<file path="config.mk">
export PLATFORM = asap7
export DESIGN_NAME = impact_access_sequencer_flat
export DESIGN_NICKNAME = d
export VERILOG_FILES = /design/src/rtl/impact_access_sequencer_if.sv /design/src/rtl/impact_access_sequencer.sv /design/src/flat_wrapper.sv
export SDC_FILE = /design/constraint.sdc
export NUM_CORES = 1
export LEC_CHECK = 0
export ABC_AREA = 1
export BUFFER_PORTS_ARGS = -buffer_cell BUFx2_ASAP7_75t_R
export CAP_MARGIN = 20
export CORE_ASPECT_RATIO = 1.5
export CORE_MARGIN = 1
export CORE_UTILIZATION = 28
export CORNER = TC
export CTS_CLUSTER_DIAMETER = 20
export DETAILED_ROUTE_END_ITERATION = 10
export HOLD_SLACK_MARGIN = 2.0
export SLEW_MARGIN = 20
export SYNTH_ARGS = -nofsm -noshare
export SYNTH_HDL_FRONTEND = slang
export SYNTH_SLANG_ARGS = --single-unit
</file>
<file path="constraint.sdc">
# times in ps, capacitances in fF
create_clock -name clk -period 560 [get_ports clk]
set_clock_uncertainty 20 [all_clocks]
set_input_delay 56 -clock clk [delete_from_list [all_inputs] [get_ports clk]]
set_output_delay 56 -clock clk [all_outputs]
set_load 0.5 [all_outputs]
</file>
<file path="src/rtl/impact_access_sequencer_if.sv">
// Command/response bundle between a requester and the impact access sequencer.
// The requester drives the master side; the sequencer owns the slave side.
interface impact_access_sequencer_if;
    logic       cmd_valid;
    logic       cmd_ready;
    logic       cmd_write;
    logic       cmd_byte_mode;
    logic       cmd_trunc;
    logic [1:0] cmd_byte_sel;
    logic [1:0] cmd_proj_sel;
    logic [7:0] cmd_wdata;
    logic       rsp_valid;
    logic       rsp_is_read;
    logic [7:0] rsp_data;
    logic       busy;

    modport master (
        output cmd_valid, cmd_write, cmd_byte_mode, cmd_trunc,
               cmd_byte_sel, cmd_proj_sel, cmd_wdata,
        input  cmd_ready, rsp_valid, rsp_is_read, rsp_data, busy
    );

    modport slave (
        input  cmd_valid, cmd_write, cmd_byte_mode, cmd_trunc,
               cmd_byte_sel, cmd_proj_sel, cmd_wdata,
        output cmd_ready, rsp_valid, rsp_is_read, rsp_data, busy
    );
endinterface

</file>
<file path="src/rtl/impact_access_sequencer.sv">
// Sequences one memory-macro access per command: setup, precharge, word-line
// settle, sense/drive, done. Macro strobes are registered from the next state.
module impact_access_sequencer #(
    parameter int PRE_CYCLES = 2,
    parameter int WL_CYCLES  = 1,
    parameter int ACT_CYCLES = 2
) (
    input  logic                        clk,
    input  logic                        rst,
    impact_access_sequencer_if.slave    bus,
    output logic                        PreCharge,
    output logic                        WL_enable,
    output logic                        ReadEnable,
    output logic                        WriteEnable,
    output logic                        Data_In_Enable,
    output logic                        Trunc_Enable,
    output logic                        Byte_Mode_Enable,
    output logic [1:0]                  Byte_Select,
    output logic [1:0]                  Proj_Select,
    output logic [7:0]                  Data_In,
    input  logic [7:0]                  Data_Out
);

    localparam logic [2:0] S_IDLE  = 3'd0;
    localparam logic [2:0] S_SETUP = 3'd1;
    localparam logic [2:0] S_PRE   = 3'd2;
    localparam logic [2:0] S_WL    = 3'd3;
    localparam logic [2:0] S_ACT   = 3'd4;
    localparam logic [2:0] S_DONE  = 3'd5;

    localparam logic [3:0] PRE_LOAD = 4'(PRE_CYCLES - 1);
    localparam logic [3:0] WL_LOAD  = 4'(WL_CYCLES - 1);
    localparam logic [3:0] ACT_LOAD = 4'(ACT_CYCLES - 1);

    logic [2:0] state_q, state_d;
    logic [3:0] cnt_q, cnt_d;
    logic       accept;
    logic       active_d;

    logic       write_q, write_d;
    logic       byteMode_q, byteMode_d;
    logic       trunc_q, trunc_d;
    logic [1:0] byteSel_q, byteSel_d;
    logic [1:0] projSel_q, projSel_d;
    logic [7:0] wdata_q, wdata_d;

    logic       preCharge_q, wlEnable_q, readEnable_q, writeEnable_q;
    logic       truncOut_q, byteModeOut_q;
    logic [1:0] byteSelOut_q, projSelOut_q;
    logic [7:0] dataInOut_q;
    logic       rspValid_q, rspIsRead_q;
    logic [7:0] rspData_q;

    // Each multi-cycle state runs its counter down to zero before moving on.
    always_comb begin
        state_d = state_q;
        cnt_d   = cnt_q;
        accept  = 1'b0;
        case (state_q)
            S_IDLE: begin
                if (bus.cmd_valid) begin
                    accept  = 1'b1;
                    state_d = S_SETUP;
                end
            end
            S_SETUP: begin
                state_d = S_PRE;
                cnt_d   = PRE_LOAD;
            end
            S_PRE: begin
                if (cnt_q == 4'd0) begin
                    state_d = S_WL;
                    cnt_d   = WL_LOAD;
                end else begin
                    cnt_d = cnt_q - 4'd1;
                end
            end
            S_WL: begin
                if (cnt_q == 4'd0) begin
                    state_d = S_ACT;
                    cnt_d   = ACT_LOAD;
                end else begin
                    cnt_d = cnt_q - 4'd1;
                end
            end
            S_ACT: begin
                if (cnt_q == 4'd0) begin
                    state_d = S_DONE;
                end else begin
                    cnt_d = cnt_q - 4'd1;
                end
            end
            S_DONE:  state_d = S_IDLE;
            default: state_d = S_IDLE;
        endcase

        write_d    = accept ? bus.cmd_write     : write_q;
        byteMode_d = accept ? bus.cmd_byte_mode : byteMode_q;
        trunc_d    = accept ? bus.cmd_trunc     : trunc_q;
        byteSel_d  = accept ? bus.cmd_byte_sel  : byteSel_q;
        projSel_d  = accept ? bus.cmd_proj_sel  : projSel_q;
        wdata_d    = accept ? bus.cmd_wdata     : wdata_q;
        active_d   = (state_d != S_IDLE);
    end

    // Outputs are decoded from the next state so they change exactly at state edges.
    always_ff @(posedge clk) begin
        if (rst) begin
            state_q       <= S_IDLE;
            cnt_q         <= 4'd0;
            write_q       <= 1'b0;
            byteMode_q    <= 1'b0;
            trunc_q       <= 1'b0;
            byteSel_q     <= 2'd0;
            projSel_q     <= 2'd0;
            wdata_q       <= 8'd0;
            preCharge_q   <= 1'b0;
            wlEnable_q    <= 1'b0;
            readEnable_q  <= 1'b0;
            writeEnable_q <= 1'b0;
            truncOut_q    <= 1'b0;
            byteModeOut_q <= 1'b0;
            byteSelOut_q  <= 2'd0;
            projSelOut_q  <= 2'd0;
            dataInOut_q   <= 8'd0;
            rspValid_q    <= 1'b0;
            rspIsRead_q   <= 1'b0;
            rspData_q     <= 8'd0;
        end else begin
            state_q       <= state_d;
            cnt_q         <= cnt_d;
            write_q       <= write_d;
            byteMode_q    <= byteMode_d;
            trunc_q       <= trunc_d;
            byteSel_q     <= byteSel_d;
            projSel_q     <= projSel_d;
            wdata_q       <= wdata_d;
            preCharge_q   <= (state_d == S_PRE);
            wlEnable_q    <= (state_d == S_WL) || (state_d == S_ACT);
            readEnable_q  <= (state_d == S_ACT) && !write_d;
            writeEnable_q <= (state_d == S_ACT) && write_d;
            truncOut_q    <= active_d && trunc_d;
            byteModeOut_q <= active_d && byteMode_d;
            byteSelOut_q  <= active_d ? byteSel_d : 2'd0;
            projSelOut_q  <= active_d ? projSel_d : 2'd0;
            dataInOut_q   <= active_d ? wdata_d : 8'd0;
            rspValid_q    <= (state_d == S_DONE);
            rspIsRead_q   <= (state_d == S_DONE) && !write_q;
            if ((state_q == S_ACT) && (cnt_q == 4'd0) && !write_q) begin
                rspData_q <= Data_Out;
            end
        end
    end

    assign bus.cmd_ready   = (state_q == S_IDLE);
    assign bus.busy        = (state_q != S_IDLE);
    assign bus.rsp_valid   = rspValid_q;
    assign bus.rsp_is_read = rspIsRead_q;
    assign bus.rsp_data    = rspData_q;

    assign PreCharge        = preCharge_q;
    assign WL_enable        = wlEnable_q;
    assign ReadEnable       = readEnable_q;
    assign WriteEnable      = writeEnable_q;
    assign Data_In_Enable   = writeEnable_q;
    assign Trunc_Enable     = truncOut_q;
    assign Byte_Mode_Enable = byteModeOut_q;
    assign Byte_Select      = byteSelOut_q;
    assign Proj_Select      = projSelOut_q;
    assign Data_In          = dataInOut_q;

endmodule

</file>
<file path="src/flat_wrapper.sv">
// flat-port wrapper written by rule: the top's interface ports become plain ports
module impact_access_sequencer_flat 
#(
    parameter int PRE_CYCLES = 2,
    parameter int WL_CYCLES  = 1,
    parameter int ACT_CYCLES = 2
)
  (clk, rst, PreCharge, WL_enable, ReadEnable, WriteEnable, Data_In_Enable, Trunc_Enable, Byte_Mode_Enable, Byte_Select, Proj_Select, Data_In, Data_Out, bus_cmd_valid, bus_cmd_write, bus_cmd_byte_mode, bus_cmd_trunc, bus_cmd_byte_sel, bus_cmd_proj_sel, bus_cmd_wdata, bus_cmd_ready, bus_rsp_valid, bus_rsp_is_read, bus_rsp_data, bus_busy);
  impact_access_sequencer_if bus_i ();
  input  logic clk;
  input  logic rst;
  output logic PreCharge;
  output logic WL_enable;
  output logic ReadEnable;
  output logic WriteEnable;
  output logic Data_In_Enable;
  output logic Trunc_Enable;
  output logic Byte_Mode_Enable;
  output logic [1:0] Byte_Select;
  output logic [1:0] Proj_Select;
  output logic [7:0] Data_In;
  input  logic [7:0] Data_Out;
  input wire logic [$bits(bus_i.cmd_valid)-1:0] bus_cmd_valid;
  input wire logic [$bits(bus_i.cmd_write)-1:0] bus_cmd_write;
  input wire logic [$bits(bus_i.cmd_byte_mode)-1:0] bus_cmd_byte_mode;
  input wire logic [$bits(bus_i.cmd_trunc)-1:0] bus_cmd_trunc;
  input wire logic [$bits(bus_i.cmd_byte_sel)-1:0] bus_cmd_byte_sel;
  input wire logic [$bits(bus_i.cmd_proj_sel)-1:0] bus_cmd_proj_sel;
  input wire logic [$bits(bus_i.cmd_wdata)-1:0] bus_cmd_wdata;
  output wire logic [$bits(bus_i.cmd_ready)-1:0] bus_cmd_ready;
  output wire logic [$bits(bus_i.rsp_valid)-1:0] bus_rsp_valid;
  output wire logic [$bits(bus_i.rsp_is_read)-1:0] bus_rsp_is_read;
  output wire logic [$bits(bus_i.rsp_data)-1:0] bus_rsp_data;
  output wire logic [$bits(bus_i.busy)-1:0] bus_busy;
  assign bus_i.cmd_valid = bus_cmd_valid;
  assign bus_i.cmd_write = bus_cmd_write;
  assign bus_i.cmd_byte_mode = bus_cmd_byte_mode;
  assign bus_i.cmd_trunc = bus_cmd_trunc;
  assign bus_i.cmd_byte_sel = bus_cmd_byte_sel;
  assign bus_i.cmd_proj_sel = bus_cmd_proj_sel;
  assign bus_i.cmd_wdata = bus_cmd_wdata;
  assign bus_cmd_ready = bus_i.cmd_ready;
  assign bus_rsp_valid = bus_i.rsp_valid;
  assign bus_rsp_is_read = bus_i.rsp_is_read;
  assign bus_rsp_data = bus_i.rsp_data;
  assign bus_busy = bus_i.busy;
  impact_access_sequencer #(.PRE_CYCLES(PRE_CYCLES), .WL_CYCLES(WL_CYCLES), .ACT_CYCLES(ACT_CYCLES)) u_core (.clk(clk), .rst(rst), .bus(bus_i), .PreCharge(PreCharge), .WL_enable(WL_enable), .ReadEnable(ReadEnable), .WriteEnable(WriteEnable), .Data_In_Enable(Data_In_Enable), .Trunc_Enable(Trunc_Enable), .Byte_Mode_Enable(Byte_Mode_Enable), .Byte_Select(Byte_Select), .Proj_Select(Proj_Select), .Data_In(Data_In), .Data_Out(Data_Out));
endmodule
</file>
==> qor.txt, run 1 <==
Run status: complete, no violations
Synth top area cells: DFFHQNx1 42%, AOI21x1 15%, OAI21x1 9.4%
MaxCap Viol Count: 0
Register bit total from synthesis: 50
CP Data Arrival Time: 300 ps
Syn_area_per_cell: 0.131 µm²
Routed Antenna Nets: 0
Setup violators final: 0
Cells after synthesis: 266
Die area: 174 µm²
Fin Hold WS: 11.3 ps
Post-synthesis sequential area ratio: 0.419
DPL Wire Length: 458 µm
HP Class: in -> reg
Commonest non-fill, non-tap cell in the layout: BUFx2
Layout Nets: 349
H-tree depth: 2
Crit-path max FO: 32
Initial Util: 0.286
Endpoint, Worst Hold: u_core.ReadEnable
Total gr overflow: 0
Hold path depth: 4
Crit Reg-Reg Startpoint: u_core.state_q[1]
TritonCTS clock tree: built
CTS root buf: BUFx4
CP startpoint kind: flop
CP Cell Sequence: NAND2x2, NOR2x2, INVx1, BUFx2
Gr usage total: 0.0438
Beginning of the worst hold path: bus_cmd_write
First-pass GRT wire length: 977 µm
Yosys warning total: 1
Placer Congestion: 0.515
Worst relative slew slack: 0.436
Power per cell area: 7390 nW/µm²
R2R Setup Slk: 197 ps
Largest net degree at the start of global routing: 33
Yosys top cell area share: 0.419
Synthesized cell area: 34.8 µm²
Leak pwr: 34.7 nW
Wirelength per Cell: 1.42 µm
Critical path capture point type: output pin
Clock Pin Slew Worst Setup and Hold Paths: 28 ps
Area leader, netlist: DFFHQNx1
CTS sink count: 50
Fmax achieved: 2660 MHz
Slew @ Worst Pin: 181 ps
Most frequent cells in the layout: 65 x BUFx2, 54 x INVx1, 50 x DFFHQNx1, 45 x AOI21x1, 28 x OAI21x1
Crit Path Category: reg -> out
Latest clock arrival within the worst-skew pair: 59 ps
Placeable Area: 122 µm²
Die Ht: 15.6 µm
Share of layout cells above drive strength 1: 0.302
Post-route minimum period: 376 ps
Site Rows: 50
Final-layout fill cell count: 645
Layout area overhead: 21.5%
Fin crit share: 0.671
Slowest stage delay, CP: 95 ps
RSZ-0062 raised after global routing: false
Postcts setup bufs: 0
Final wirelength: 600 µm
Data required time of the worst path: 484 ps
Max VDD drop: 1.65 mV
RR Endpoint: u_core.PreCharge
Final TNS setup: 0 ps
Width of the die: 11.1 µm
Library cells used by synthesis: 24
Worst path slowest cell: DFFHQNx1
Drt pass-1 iters: 3
Vias in the first global route: 2,264
Hold Vio Cnt, Final: 0
Final Max Tran Viols: 0
R2R depth: 8
Vias per cell: 5.14
Clock buffer depth: 2
Vias: 2,180
Syn Nets: 292
IO buf count: 56
Drt initial violations: 22
CTS Buf Count: 5
Diodes inserted: 0
# DRC: 0
Ports: 57
-- area by class of cell --
class	count	area (µm²)	area share
tap	100	2.92	0.0690
clock buffer	8	1.27	0.0300
sequential	50	14.6	0.345
multi-input combinational	143	16.1	0.381
timing repair buffer	65	4.74	0.112
inverter	58	2.64	0.0625
-- worst max-delay path by stage --
stage,from,end,slack [ps],cells past startpoint
final,u_core.state_q[1],bus_busy,184,4
after global routing,u_core.state_q[1],bus_busy,168,4
after CTS,u_core.state_q[1],bus_busy,182,4
after detailed placement,u_core.state_q[1],u_core.PreCharge,195,8
after global placement,u_core.state_q[1],u_core.PreCharge,201,8
after floorplan,u_core.state_q[2],u_core.Data_In[4],287,9
-- sequential cells by signal, indices dropped and copies added (netlist names), 2 cells and up --
name	flops
u_core.Byte_Select	2
u_core.Data_In	8
u_core.Proj_Select	2
u_core.bus.rsp_data	8
u_core.byteSel_q	2
u_core.cnt_q	4
u_core.projSel_q	2
u_core.state_q	3
u_core.wdata_q	8
-- cell usage after synthesis, drive strengths merged --
cell    number
NOR2        17
NAND3        2
INV         58
AOI21       45
BUF         15
XOR2         1
NOR3         3
AOI22        2
DFFHQN      50
AND3        15
OA21         1
NAND2       23
AO21         1
OAI21       28
AND2         5
-- logic make-up (layout without fill, tap and decap cells) --
| logic type | count (synthesis) | count (layout) | synth area share |
|---|---|---|---|
| compound gates | 77 | 77 | 0.259 |
| buf+inv | 73 | 131 | 0.117 |
| simple gates | 65 | 65 | 0.200 |
| flops | 50 | 50 | 0.419 |
| xor+xnor | 1 | 1 | 0.00461 |
-- worst max-delay path, delay by kind of cell (launching register included) --
| family | cells | cell delay, ps |
|---|---|---|
| buffers and inverters | 2 | 44 |
| AND/OR/NAND/NOR | 2 | 98 |
| flip-flops | 1 | 95 |
-- per-stage QoR --
stage	std cells	total power [mW]	worst slack, ps	area [µm²]	util
global route	424	0.322	168	42.2	0.347
CTS	424	0.315	182	42.2	0.347
global placement	407	0.236	201	40.3	0.331
finish	424	0.312	184	42.2	0.347
detailed placement	407	0.238	195	40.3	0.331
floorplan	266	0.226	287	34.8	-
-- routing by layer --
layer	up-vias	wire length, µm	share of wire	global-route usage
M2	1136	218	0.36	0.0809
M3	77	316	0.53	0.0989
M1	936	-	-	-
M5	0	21	0.035	0.0125
M4	31	43	0.072	0.0184
M6	0	0	0	0
M7	-	0	0	0
-- where the power goes --
group | internal, mW | switching, mW | total [mW]
combinational | 0.0332 | 0.0662 | 0.0994
sequential | 0.124 | 0.00883 | 0.133
clock | 0.0447 | 0.0349 | 0.0796
-- repair_timing --
action | CTS | global route
hold buffers | 9 | 0
gates resized for setup | 0 | 0
endpoints found under the hold margin | 11 | 0
Power figures use the tool's default switching activity.
==> inputs of run 2 (changes only) <==
==> constraint.sdc (replaced) <==
# times in ps, capacitances in fF
create_clock -name clk -period 330 [get_ports clk]
set_clock_uncertainty 20 [all_clocks]
set_input_delay 33 -clock clk [delete_from_list [all_inputs] [get_ports clk]]
set_output_delay 33 -clock clk [all_outputs]
set_load 0.5 [all_outputs]
==> qor.txt, run 2 (same netlist as run 1, synthesis figures left out) <==
IO buf count: 56 (unchanged)
Die area: 174 µm² (unchanged)
Worst setup path start: u_core.state_q[2]
Total Power: 0.500 mW (+60%)
Fin crit share: 0.953
Share of layout cells above drive strength 1: 0.375 (+0.0729)
Vias: 2,340 (+7.3%)
HP Class: in -> reg
Die Ht: 15.6 µm (unchanged)
Latest clock arrival within the worst-skew pair: 58 ps (about the same)
Diodes inserted: 0 (unchanged)
Most frequent cells in the layout: 89 x BUFx2, 54 x INVx1, 47 x DFFHQNx1, 45 x AOI21x1, 28 x OAI21x1
Placeable Area: 122 µm² (unchanged)
Wire length on M3: 343 µm (+8.5%)
First-pass GRT wire length: 1020 µm (+4.7%)
RSZ-0062 raised after global routing: false
Area of the multi-input gates: 16.1 µm² (unchanged)
DPL Wire Length: 462 µm (+0.85%)
Leak pwr: 36.9 nW (+6.5%)
Hold Vio Cnt, Final: 0 (unchanged)
Final TNS setup: 0 ps (unchanged)
Final Max Tran Viols: 0 (unchanged)
Register area: 14.6 µm² (+0.30%)
TritonCTS clock tree: built
Routed Antenna Nets: 0 (unchanged)
Final wirelength: 611 µm (+1.8%)
CTS Buf Count: 5 (unchanged)
Placer Congestion: 0.514 (-0.19%)
Data required time of the worst path: 277 ps (-207 ps)
CP startpoint kind: flop
MaxCap Viol Count: 0 (unchanged)
Wirelength per Cell: 1.34 µm (-5.5%)
M4 Wirelength: 39 µm (-9.3%)
CTS sink count: 50 (unchanged)
Fin Hold WS: 5.53 ps (-5.75 ps)
Power per cell area: 11,300 nW/µm² (+53%)
Fmax achieved: 3180 MHz
Crit Reg-Reg Startpoint: u_core.state_q[1]
Vias in the first global route: 2,370 (+4.7%)
Layout area overhead: 27.6%
Wire length on M2: 212 µm (-2.8%)
Initial Util: 0.286 (unchanged)
Vias per cell: 5.12 (-0.41%)
Total gr overflow: 0 (unchanged)
Commonest non-fill, non-tap cell in the layout: BUFx2
Critical path capture point type: output pin
Max VDD drop: 2.39 mV (+45%)
Setup violators final: 0 (unchanged)
Width of the die: 11.1 µm (unchanged)
Site Rows: 50 (unchanged)
Crit Path Category: reg -> out
Final-layout fill cell count: 624 (-3.3%)
Gr usage total: 0.0454 (+0.00161)
Post-route minimum period: 315 ps
Clock buffer depth: 2 (unchanged)
Beginning of the worst hold path: Data_Out[0]
Crit-path max FO: 31 (-3.1%)
Run status: complete, no violations
Drt initial violations: 48 (+120%)
Clock Pin Slew Worst Setup and Hold Paths: 28 ps (about the same)
Layout Nets: 382 (+9.5%)
CTS root buf: BUFx4
# DRC: 0 (unchanged)
Worst relative slew slack: 0.696 (+0.261)
Ports: 57 (unchanged)
Drt pass-1 iters: 4 (+1)
Slew @ Worst Pin: 97.2 ps (-83.4 ps)
H-tree depth: 2 (unchanged)
Largest net degree at the start of global routing: 32 (-3.0%)
CP Data Arrival Time: 262 ps (-38 ps)
## run 2: cell count changes in the layout (fill, tap and decap cells not counted)
cell,previous run,this run
BUFx24,1,0
BUFx2,65,89
INVx3,1,3
BUFx3,0,8
DFFHQNx2,0,3
BUFx5,0,1
BUFx10,1,0
DFFHQNx1,50,47
## run 2: critical path: stages, from the launching register on
cell      delay (ps)
DFFHQNx2          74
INVx4             24
NOR2x2            19
BUFx5             43
INVx1             17
BUFx2             20
## run 2: repair_timing
item / CTS / global route
hold buffers: 33 / 0
setup endpoints to repair: 2 / 1
hold endpoints to repair: 45 / 0
cloned: 0 / 0
gates resized for setup: 5 / 1
setup buffers: 2 / 2
## run 2: final timing paths
| check | cells past startpoint | slack (ps) | to |
|---|---|---|---|
| setup reg to reg | 8 | 47 | u_core.PreCharge |
| setup / recovery | 5 | 15 | bus_busy |
| hold reg to reg | 1 | 32 | u_core.bus.rsp_data[7] |
| hold / removal | 5 | 6 | u_core.bus.rsp_data[0] |
## run 2: power breakdown
part           internal (mW)  switching, mW
Combinational         0.0652          0.118
Clock                 0.0357         0.0587
Sequential             0.211         0.0109
## run 2: metal layers
metal	track usage	share of wire	vias to the layer above
M7	0	0	-
M6	0	0	0
M5	0.0118	0.025	0
M4	0.0177	0.064	31
M3	0.104	0.56	84
M2	0.0838	0.35	1223
M1	-	-	1002
## run 2: area by class of cell
| cell class | instances | share of cell area |
|---|---|---|
| Clock buffer | 6 | 0.0141 |
| Timing Repair Buffer | 98 | 0.165 |
| Sequential cell | 50 | 0.330 |
| Tap cell | 100 | 0.0657 |
| Inverter | 58 | 0.0595 |
| Multi-Input combinational cell | 143 | 0.363 |
| Clock inverter | 2 | 0.00329 |
## run 2: stage by stage
step | instances | setup WS, ps | cell area (µm²) | util
global placement | 412 | 30.1 | 40.8 | 0.335
floorplan | 266 | 56.8 | 34.8 | -
global route | 457 | 3.24 | 44.4 | 0.364
CTS | 455 | 6.73 | 44.2 | 0.363
finish | 457 | 15.4 | 44.4 | 0.364
detailed placement | 412 | 27.5 | 40.8 | 0.335
==> inputs of run 3 (changes only) <==
--- a/config.mk
+++ b/config.mk
@@ -10,11 +10,13 @@
 export CAP_MARGIN = 20
 export CORE_ASPECT_RATIO = 1.5
 export CORE_MARGIN = 1
-export CORE_UTILIZATION = 28
+export CORE_UTILIZATION = 51
 export CORNER = TC
+export CTS_BUF_LIST = BUFx4_ASAP7_75t_R
 export CTS_CLUSTER_DIAMETER = 20
 export DETAILED_ROUTE_END_ITERATION = 10
 export HOLD_SLACK_MARGIN = 2.0
+export PLACE_DENSITY = 0.79
 export SLEW_MARGIN = 20
 export SYNTH_ARGS = -nofsm -noshare
 export SYNTH_HDL_FRONTEND = slang
==> qor.txt, run 3 (same netlist as run 1, synthesis figures left out) <==
Wire length on M3: 312 µm (-9.0%)
Ports: 57 (unchanged)
Placeable Area: 66.9 µm² (-45%)
Drt initial violations: 19 (-60%)
H-tree depth: 2 (unchanged)
Placed cell area: 39.9 µm² (-2.1%)
HP Class: in -> reg
MaxCap Viol Count: 0 (unchanged)
Crit Path Category: reg -> out
CTS Buf Count: 5 (unchanged)
Max VDD drop: 2.75 mV (+15%)
Placed insts: 385 (-6.6%)
Fmax achieved: 3120 MHz (-2.0%)
Final wirelength: 555 µm (-9.2%)
Setup violators final: 0 (unchanged)
Commonest non-fill, non-tap cell in the layout: BUFx2
Initial Util: 0.520 (+0.234)
Critical path capture point type: output pin
Clock Pin Slew Worst Setup and Hold Paths: 28 ps (about the same)
Crit Reg-Reg Startpoint: u_core.state_q[2]
Latest clock arrival within the worst-skew pair: 59 ps (about the same)
IO buf count: 56 (unchanged)
Vias: 2,339 (-0.043%)
CTS sink count: 50 (unchanged)
GRT Max-Usage Layer: M3
RSZ-0062 raised after global routing: false
Width of the die: 8.74 µm (-21%)
Crit-path max FO: 31 (unchanged)
CP Data Arrival Time: 268 ps (+6 ps)
Final Max Tran Viols: 0 (unchanged)
TritonCTS clock tree: built
Drt pass-1 iters: 3 (-1)
M3 global-route usage: 0.162 (+0.0573)
Gr usage total: 0.0702 (+0.0248)
Total Power: 0.495 mW (-0.95%)
CP startpoint kind: flop
Site Rows: 37 (-26%)
CTS root buf: BUFx4
Data required time of the worst path: 277 ps (about the same)
Die Ht: 12.1 µm (-23%)
Layout Nets: 381 (-0.26%)
M4 Wirelength: 34 µm (-13%)
GRT M2 Usage: 0.127 (+0.0429)
Diodes inserted: 0 (unchanged)
Routed Antenna Nets: 0 (unchanged)
Share of layout cells above drive strength 1: 0.374 (-0.00175)
Clock buffer depth: 2 (unchanged)
Power per cell area: 11,400 nW/µm² (+1.1%)
Hold Vio Cnt, Final: 0 (unchanged)
Post-route minimum period: 321 ps (+6.34 ps)
# DRC: 0 (unchanged)
Vias in the first global route: 2,337 (-1.4%)
Grt M4 use: 0.0237 (+0.00602)
Wirelength per Cell: 1.29 µm (-3.5%)
R2R Setup Slk: 38 ps (-9 ps)
Beginning of the worst hold path: Data_Out[5]
Slew @ Worst Pin: 94.6 ps (-2.67 ps)
Run status: complete, no violations
Fin crit share: 0.973 (+0.0192)
Vias per cell: 5.44 (+6.2%)
Largest net degree at the start of global routing: 32 (unchanged)
Worst relative slew slack: 0.704 (+0.00835)
Wire length on M2: 177 µm (-17%)
First-pass GRT wire length: 971 µm (-5.1%)
Leak pwr: 36.5 nW (-1.2%)
Cell area after layout: 43.5 µm² (-2.0%)
Total gr overflow: 0 (unchanged)
Die area: 106 µm² (-39%)
Layout area overhead: 25.0%
Placer Congestion: 0.498 (-3.1%)
Final TNS setup: 0 ps (unchanged)
Fin cells: 430 (-5.9%)
DPL Wire Length: 417 µm (-9.7%)
Worst setup path start: u_core.state_q[2]
Most frequent cells in the layout: 91 x BUFx2, 54 x INVx1, 47 x DFFHQNx1, 45 x AOI21x1, 28 x OAI21x1
-- run 3: worst max-delay path, stage by stage, from the launching register on --
cell,delay (ps)
DFFHQNx2,79
INVx4,25
NOR2x2,20
BUFx4f,41
INVx1,17
BUFx2,20
-- run 3: worst paths after layout --
path              cells after the start                      to
setup / recovery                      5                bus_busy
hold / removal                        5  u_core.bus.rsp_data[5]
setup reg to reg                      8        u_core.PreCharge
hold reg to reg                       1  u_core.bus.rsp_data[1]
-- run 3: final cells by class --
class / instances / area (µm²)
repair buffers: 97 / 7.19
flip-flops and latches: 50 / 14.6
inverters: 58 / 2.64
clock inverters: 3 / 0.248
well taps: 74 / 2.16
clock buffers: 5 / 0.510
fillers: 376 / 23.4
multi-input cells: 143 / 16.1
-- run 3: per-stage QoR --
stage	setup WS [ps]	hold slack, ps	util
2_1_floorplan	56.8	20.4	-
6_report	9.07	5.69	0.650
3_3_place_gp	28.0	32.5	0.597
3_5_place_dp	24.6	33.1	0.597
4_1_cts	9.21	2.15	0.649
5_1_grt	0.444	4.84	0.650
-- run 3: power breakdown --
part / switching (mW) / internal, mW / leakage [nW]
Sequential: 0.0114 / 0.211 / 11.2
Combinational: 0.118 / 0.0637 / 24.4
Clock: 0.0594 / 0.0319 / 0.878
-- run 3: routing by layer --
| metal | vias up | part of all wire |
|---|---|---|
| M4 | 41 | 0.061 |
| M5 | 0 | 0.052 |
| M3 | 82 | 0.56 |
| M7 | - | 0 |
| M6 | 0 | 0 |
| M2 | 1216 | 0.32 |
| M1 | 1000 | - |
-- run 3: repair_timing --
action / 4_1_cts / 5_1_grt
hold buffers: 34 / 1
setup buffers: 2 / 0
resized for setup: 5 / 0
endpoints found under the hold margin: 45 / 1
setup endpoints to repair: 2 / 0
